File: config.mk
export PLATFORM = asap7
export DESIGN_NAME = param_data_memory
export DESIGN_NICKNAME = d
export VERILOG_FILES = /design/src/rtl/param_data_memory.sv
export SDC_FILE = /design/constraint.sdc
export NUM_CORES = 2
export LEC_CHECK = 0
export BUFFER_PORTS_ARGS = -buffer_cell BUFx3_ASAP7_75t_R
export CORE_UTILIZATION = 35
export CORNER = TC
export DETAILED_ROUTE_END_ITERATION = 10
export PLACE_DENSITY = 0.64
export SLEW_MARGIN = 20
export SYNTH_ARGS = -nofsm -noshare
export SYNTH_HDL_FRONTEND = slang
export SYNTH_SLANG_ARGS = --single-unit
File: constraint.sdc
# times in ps, capacitances in fF
create_clock -name Clock -period 390 [get_ports Clock]
set_clock_uncertainty 20 [all_clocks]
set_input_delay 0 -clock Clock [delete_from_list [all_inputs] [get_ports Clock]]
set_output_delay 0 -clock Clock [all_outputs]
set_load 2 [all_outputs]
File: src/rtl/param_data_memory.sv
// Single-port word memory with per-byte write enables and a READ_LATENCY-deep read pipeline.
// After reset the whole array is cleared one word per cycle before requests are accepted.
module param_data_memory #(
    parameter int DATA_WIDTH   = 32,
    parameter int ADDR_WIDTH   = 6,
    parameter int READ_LATENCY = 1
) (
    input  logic                    Clock,
    input  logic                    Reset,
    input  logic                    ReqValid,
    output logic                    ReqReady,
    input  logic                    ReqWrite,
    input  logic [ADDR_WIDTH-1:0]   ReqAddress,
    input  logic [DATA_WIDTH-1:0]   ReqWriteData,
    input  logic [DATA_WIDTH/8-1:0] ReqByteEnable,
    output logic [DATA_WIDTH-1:0]   ReadData,
    output logic                    ReadValid,
    output logic                    InitDone
);

    // state | meaning
    // INIT  | clearing word[init_cnt] each cycle, requests ignored
    // RUN   | accepting one request per cycle
    localparam logic [0:0] ST_INIT = 1'b0;
    localparam logic [0:0] ST_RUN  = 1'b1;

    localparam int DEPTH = 2 ** ADDR_WIDTH;
    localparam int LANES = DATA_WIDTH / 8;

    logic [0:0]            state;
    logic [ADDR_WIDTH-1:0] init_cnt;
    logic [DATA_WIDTH-1:0] mem [DEPTH];

    logic [DATA_WIDTH-1:0]   pipe_data [READ_LATENCY];
    logic [READ_LATENCY-1:0] pipe_valid;

    logic wr_accept;
    logic rd_accept;

    assign ReqReady  = (state == ST_RUN);
    assign InitDone  = (state == ST_RUN);
    assign wr_accept = ReqValid && ReqReady && ReqWrite && !Reset;
    assign rd_accept = ReqValid && ReqReady && !ReqWrite && !Reset;

    always_ff @(posedge Clock) begin
        if (Reset) begin
            state    <= ST_INIT;
            init_cnt <= '0;
        end else if (state == ST_INIT) begin
            init_cnt <= init_cnt + 1'b1;
            if (init_cnt == ADDR_WIDTH'(DEPTH - 1)) begin
                state <= ST_RUN;
            end
        end
    end

    // Array has no reset of its own; the INIT sweep is what clears it.
    always_ff @(posedge Clock) begin
        if (state == ST_INIT) begin
            mem[init_cnt] <= '0;
        end else if (wr_accept) begin
            for (int b = 0; b < LANES; b++) begin
                if (ReqByteEnable[b]) begin
                    mem[ReqAddress][8*b +: 8] <= ReqWriteData[8*b +: 8];
                end
            end
        end
    end

    // Stage data only moves with a valid token, so the last stage holds between reads.
    always_ff @(posedge Clock) begin
        if (Reset) begin
            pipe_valid <= '0;
            for (int i = 0; i < READ_LATENCY; i++) begin
                pipe_data[i] <= '0;
            end
        end else begin
            pipe_valid[0] <= rd_accept;
            if (rd_accept) begin
                pipe_data[0] <= mem[ReqAddress];
            end
            for (int i = 1; i < READ_LATENCY; i++) begin
                pipe_valid[i] <= pipe_valid[i-1];
                if (pipe_valid[i-1]) begin
                    pipe_data[i] <= pipe_data[i-1];
                end
            end
        end
    end

    assign ReadValid = pipe_valid[READ_LATENCY-1];
    assign ReadData  = pipe_data[READ_LATENCY-1];

endmodule

* Word level (Yosys, flattened, before mapping)
Memories as Yosys holds them, arrays and structs flattened. Index checks and enable logic that the tools add are counted.
Storage, ports and cells: bits in registers 8, RAM bits 2080, output and inout port bits 35, memories kept 2
Cells by class: add/subtract/negate cells 1, eq/ne operators 1, multiplexer cells 29, reductions and logical operators 9
Memories:
- mem | words 64, width 32, rd ports 1, clocked after memory_dff 0, wr ports 1, line 32 | logic [DATA_WIDTH-1:0] mem [DEPTH];
- pipe_data | words 1, width 32, rd ports 1, clocked after memory_dff 0, wr ports 1, line 34 | logic [DATA_WIDTH-1:0] pipe_data [READ_LATENCY];
Operator list (count):
- 32-bit two-way mux | 2
- 32-bit OR reduction | 2
- 1-bit two-way mux | 25
- 6-bit by 1-bit adder with 6-bit output (second input constant) | 1
- 6-bit == test (second input constant) | 1
- 6-bit two-way mux | 1
- 1-bit logical AND | 5
- 4-bit two-way mux | 1
- 1-bit zero test | 2

* Depth between registers and ports, before layout
depth in word-level cells 8, depth in mapped cells 12, depth with buffers taken out 7

* Worst setup path after synthesis
No wires, ideal clock.
path kind reg2reg, start register state, in the netlist InitDone, end memory mem[13][6], arrival time 346.7 ps, path slack 4.4 ps, cell stages (with the launch flop) 13, buffers on the path 5, period minus slack after synthesis 385.6 ps, cells stage by stage DFFHQNx1 > BUFx6f > INVx5 > AND5x2 > BUFx12f > NOR2x2 > OR3x1 > BUFx6f > OR4x1 > BUFx6f > BUFx6f > NAND2x1 > OA21x2
Between the ends: cells in the longest elaborated chain, start to end 8
Ends and longest elaborated chain:
- start, declared | line 30 | logic [0:0] state;
- start signal, assigned | line 47 | state <= ST_INIT;
- start signal, assigned | line 52 | state <= ST_RUN;
- 1-bit logical AND (3 in series) | line 42 | assign wr_accept = ReqValid && ReqReady && ReqWrite && !Reset;
- 1-bit two-way mux | line 61 | end else if (wr_accept) begin
- 1-bit two-way mux | line 59 | if (state == ST_INIT) begin
- 1-bit two-way mux (implied by the code) | line 64 | mem[ReqAddress][8*b +: 8] <= ReqWriteData[8*b +: 8];
- 32-bit OR reduction (no source line)
- 32-bit two-way mux (no source line) (tied with other cells)
- end, declared | line 32
Parallel ways exist; a longest one is shown, timed or not.

* Worst setup path after layout
start input port Reset, end memory mem[13][18]
Between the ends: cells in the longest elaborated chain, start to end 7
Ends and longest elaborated chain:
- start, declared | line 9 | input logic Reset,
- 1-bit zero test * | line 42
- 1-bit logical AND * | line 42
- 1-bit two-way mux | line 61
- 1-bit two-way mux | line 59
- 1-bit two-way mux (implied by the code) | line 64
- 32-bit OR reduction (no source line)
- 32-bit two-way mux (no source line) (tied with other cells)
Mark *: on every way between the ends. The rest lies on a longest branch, timed or not.

==> flow_metrics.env <==
export IMPL_leakagePower_nw=1830
export IMPL_ys_warnings_count=1
export IMPL_die_w_um=66.6
export IMPL_hpwl_um=27400
export IMPL_max_cap_violations=0
export IMPL_drv_slew=0
export IMPL_vias_per_cell=8.35
export IMPL_cts_root_buf="BUFx16f"
export IMPL_worst_pin_slew_ps=253
export IMPL_initialDrtViolationCount=2505
export IMPL_min_period_ps=414
export IMPL_design_core_area_sq_um=4140
export IMPL_die_area_sq_um=4430
export IMPL_ir_worst_vdd_mv=5.68
export IMPL_ys_types=43
export IMPL_start_util=0.352
export IMPL_cts_path_max_buffers=4
export IMPL_worst_path_max_fanout=8
export IMPL_synth_commonest_cells="2244 x NAND2x1, 2088 x DFFHQNx1, 1099 x OAI21x1"
export IMPL_grt_setup_unrepaired="true"
export IMPL_grt_pass1_wl_um=56000
export IMPL_nFillCells=19424
export IMPL_worstPathCellList="BUFx2 > BUFx2 > BUFx2 > BUFx2 > BUFx2 > BUFx3 > BUFx2 > BUFx2 > BUFx2 > INVx2 > BUFx2 > BUFx3 > AND4x2 > AOI21x1 > OR3x1 > BUFx6f > OR4x1 > BUFx6f > NAND2x2 > OA21x2"
export IMPL_synth_compound_area_frac=0.253
export IMPL_drive_above_1_share=0.342
export IMPL_grtUsageTotal=0.102
export IMPL_post_route_period_util=1.06
export IMPL_setup_slack_ps=-24.3
export IMPL_critPathTopFamily="buffers and inverters"
export IMPL_hold_viol=0
export IMPL_grt_pass1_vias=88574
export IMPL_total_power_mw=14.6
export IMPL_ant_nets=0
export IMPL_fp_row_count=238
export IMPL_vias=106601
export IMPL_max_freq_mhz=2410
export IMPL_powerDensity_nw_per_um2=8820
export IMPL_async_flop_share=0
export IMPL_cts_max_level=3
export IMPL_syn2layout_area_growth_pct=13.2
export IMPL_synth_fa_ha_area_frac=0
export IMPL_yosys_area_top_type="DFFHQNx1"
export IMPL_register_area_sq_um=609
export IMPL_relSlewSlack=0.210
export IMPL_setup_viol=986
export IMPL_numCtsBuffers=117
export IMPL_path_buf_inv=14
export IMPL_worst_path_most_repeated_cell="BUFx2"
export IMPL_ys_ff_latch=2088
export IMPL_die_y_um=66.6
export IMPL_multiInputGateArea_sq_um=728
export IMPL_ys_flop_type="DFFHQNx1"
export IMPL_wl_per_cell_um=3.11
export IMPL_start_kind="input pin"
export IMPL_postSynthAreaPerCell_sq_um=0.130
export IMPL_endpoint_kind="flop"
export IMPL_ios=81
export IMPL_drt_pre_antenna_iters=4
export IMPL_crit_slowest_cell="OR4x1"
export IMPL_synth_xor_area_frac=0.000330
export IMPL_synth_comb_area_leader="compound AO/OA/AOI/OAI gates"
export IMPL_diodes=0
export IMPL_crit_required_ps=475
export IMPL_gp_congestion=0.592
export IMPL_clk_pin_slew_ps=16
export IMPL_synthesis_instances=11198
export IMPL_cts_sinks=2088
export IMPL_worst_ep_arrival_time_ps=499
export IMPL_critPathKind="in -> reg"
export IMPL_synth_nets=11244
export IMPL_yosys_area_share_simple=0.240
export IMPL_violations="setup timing"
export IMPL_hold_class="in -> reg"
export IMPL_yosys_area_top_type_share=0.417
export IMPL_yosys_top_cells_area="DFFHQNx1 42%, NAND2x1 13%, OAI21x1 8.8%"
export IMPL_clk_latency_ps=129
export IMPL_gr_total_overflow=0
export IMPL_critPathMaxStageDelay_ps=54
export IMPL_tritoncts="built"
export IMPL_setup_tns_ps=-6083
export IMPL_portBuffers=80
export IMPL_r2r_slack_ps=-24
export IMPL_grt_start_max_net_pins=100
export IMPL_status="complete, but fails checks"
export IMPL_wl_um=39700
export IMPL_final_net_count=12005
export IMPL_synthesis_area_sq_um=1460
export IMPL_seq_area_frac_synth=0.417
export IMPL_drc=0
export IMPL_synth_most_common_cell="NAND2x1"
-- routing by layer --
layer  routed length, um  vias to the layer above  track usage
M5                   667                       15       0.0128
M4                  4710                      432       0.0235
M2                 15400                    60455        0.257
M6                    18                        2            0
M7                     3                        -            0
M1                     -                    39276            -
M3                 18900                     6421        0.205
-- power breakdown --
part / switching [mW] / internal (mW)
Combinational: 0.784 / 0.720
Sequential: 0.139 / 6.82
Clock: 2.39 / 3.71
Total: 3.31 / 11.3
-- kinds of logic (layout without fill, tap and decap cells) --
| group | count (synthesis) | count (layout) |
|---|---|---|
| AOI/OAI and AO/OA | 3284 | 3284 |
| xor gates and xnor gates | 3 | 3 |
| buffers and inverters | 1958 | 2785 |
| DFF | 2088 | 2088 |
| and+or+nand+nor | 3865 | 3893 |
-- placed cells by master, fill, tap and decap left out, drive strengths merged --
cell type / instances
AND2: 101
AND3: 16
AND4: 14
AND5: 2
AO21: 135
AO22: 68
AO221: 25
AO222: 1
AO32: 20
AO33: 52
AOI21: 6
AOI22: 16
AOI221: 1
BUF: 1815
CKINVDC: 4
DFFHQN: 2088
INV: 966
NAND2: 2246
NAND3: 7
NOR2: 326
OA21: 976
OA211: 871
OA22: 12
OA33: 1
OAI21: 1099
OAI22: 1
OR2: 8
OR3: 941
OR4: 200
OR5: 32
XNOR2: 3
-- timing repair --
item                                    CTS  global route
resized for setup                       109           233
endpoints found under the hold margin  2088             1
hold buffers                            246             1
pin swaps                                39            42
setup buffers                            54            68
gates cloned                             34            35
setup endpoints to repair               857          1612
-- path summary, 6_finish.rpt --
| check | from | endpoint | cells after the start |
|---|---|---|---|
| max | Reset | mem[13][18] | 20 |
| min | ReqWriteData[9] | mem[19][9] | 10 |
| max reg2reg | InitDone | mem[13][18] | 10 |
| min reg2reg | mem[31][14] | mem[31][14] | 1 |
-- metrics by stage --
step	instance area (sq um)	hold WS (ps)	setup slack, ps	utilization	cells
after floorplan	1460	-22.8	4.37	-	11198
after global placement	1530	0.442	-19.5	0.370	12124
after detailed placement	1530	0.205	-21.0	0.370	12124
after CTS	1630	0.221	-14.0	0.394	12671
after global routing	1650	10.1	-24.0	0.398	12769
final	1650	17.7	-24.3	0.398	12769
-- flip-flops by register name, indices dropped and copies added (netlist names) --
| register | count |
|---|---|
| mem | 2048 |
| pipe_data | 32 |
| init_cnt | 6 |
| InitDone | 1 |
| ReadValid | 1 |
-- worst reg2reg max path, stage delays in order, from the launching register on --
cell and delay (ps):
DFFHQNx1 67, INVx5 14, AND5x2 35, BUFx4f 32
AND2x2 27, OR3x1 37, BUFx6f 26, OR4x1 56
BUFx6f 36, NAND2x2 20, OA21x2 22
-- area by class of cell --
class / count / share of cell area
clock buffer: 184 / 0.0390
clock inverter: 29 / 0.00218
inverter: 941 / 0.0251
multi-input combinational: 7180 / 0.441
sequential: 2088 / 0.369
tap: 716 / 0.0126
timing repair buffer: 1631 / 0.111
(Power assumes the default switching activity.)
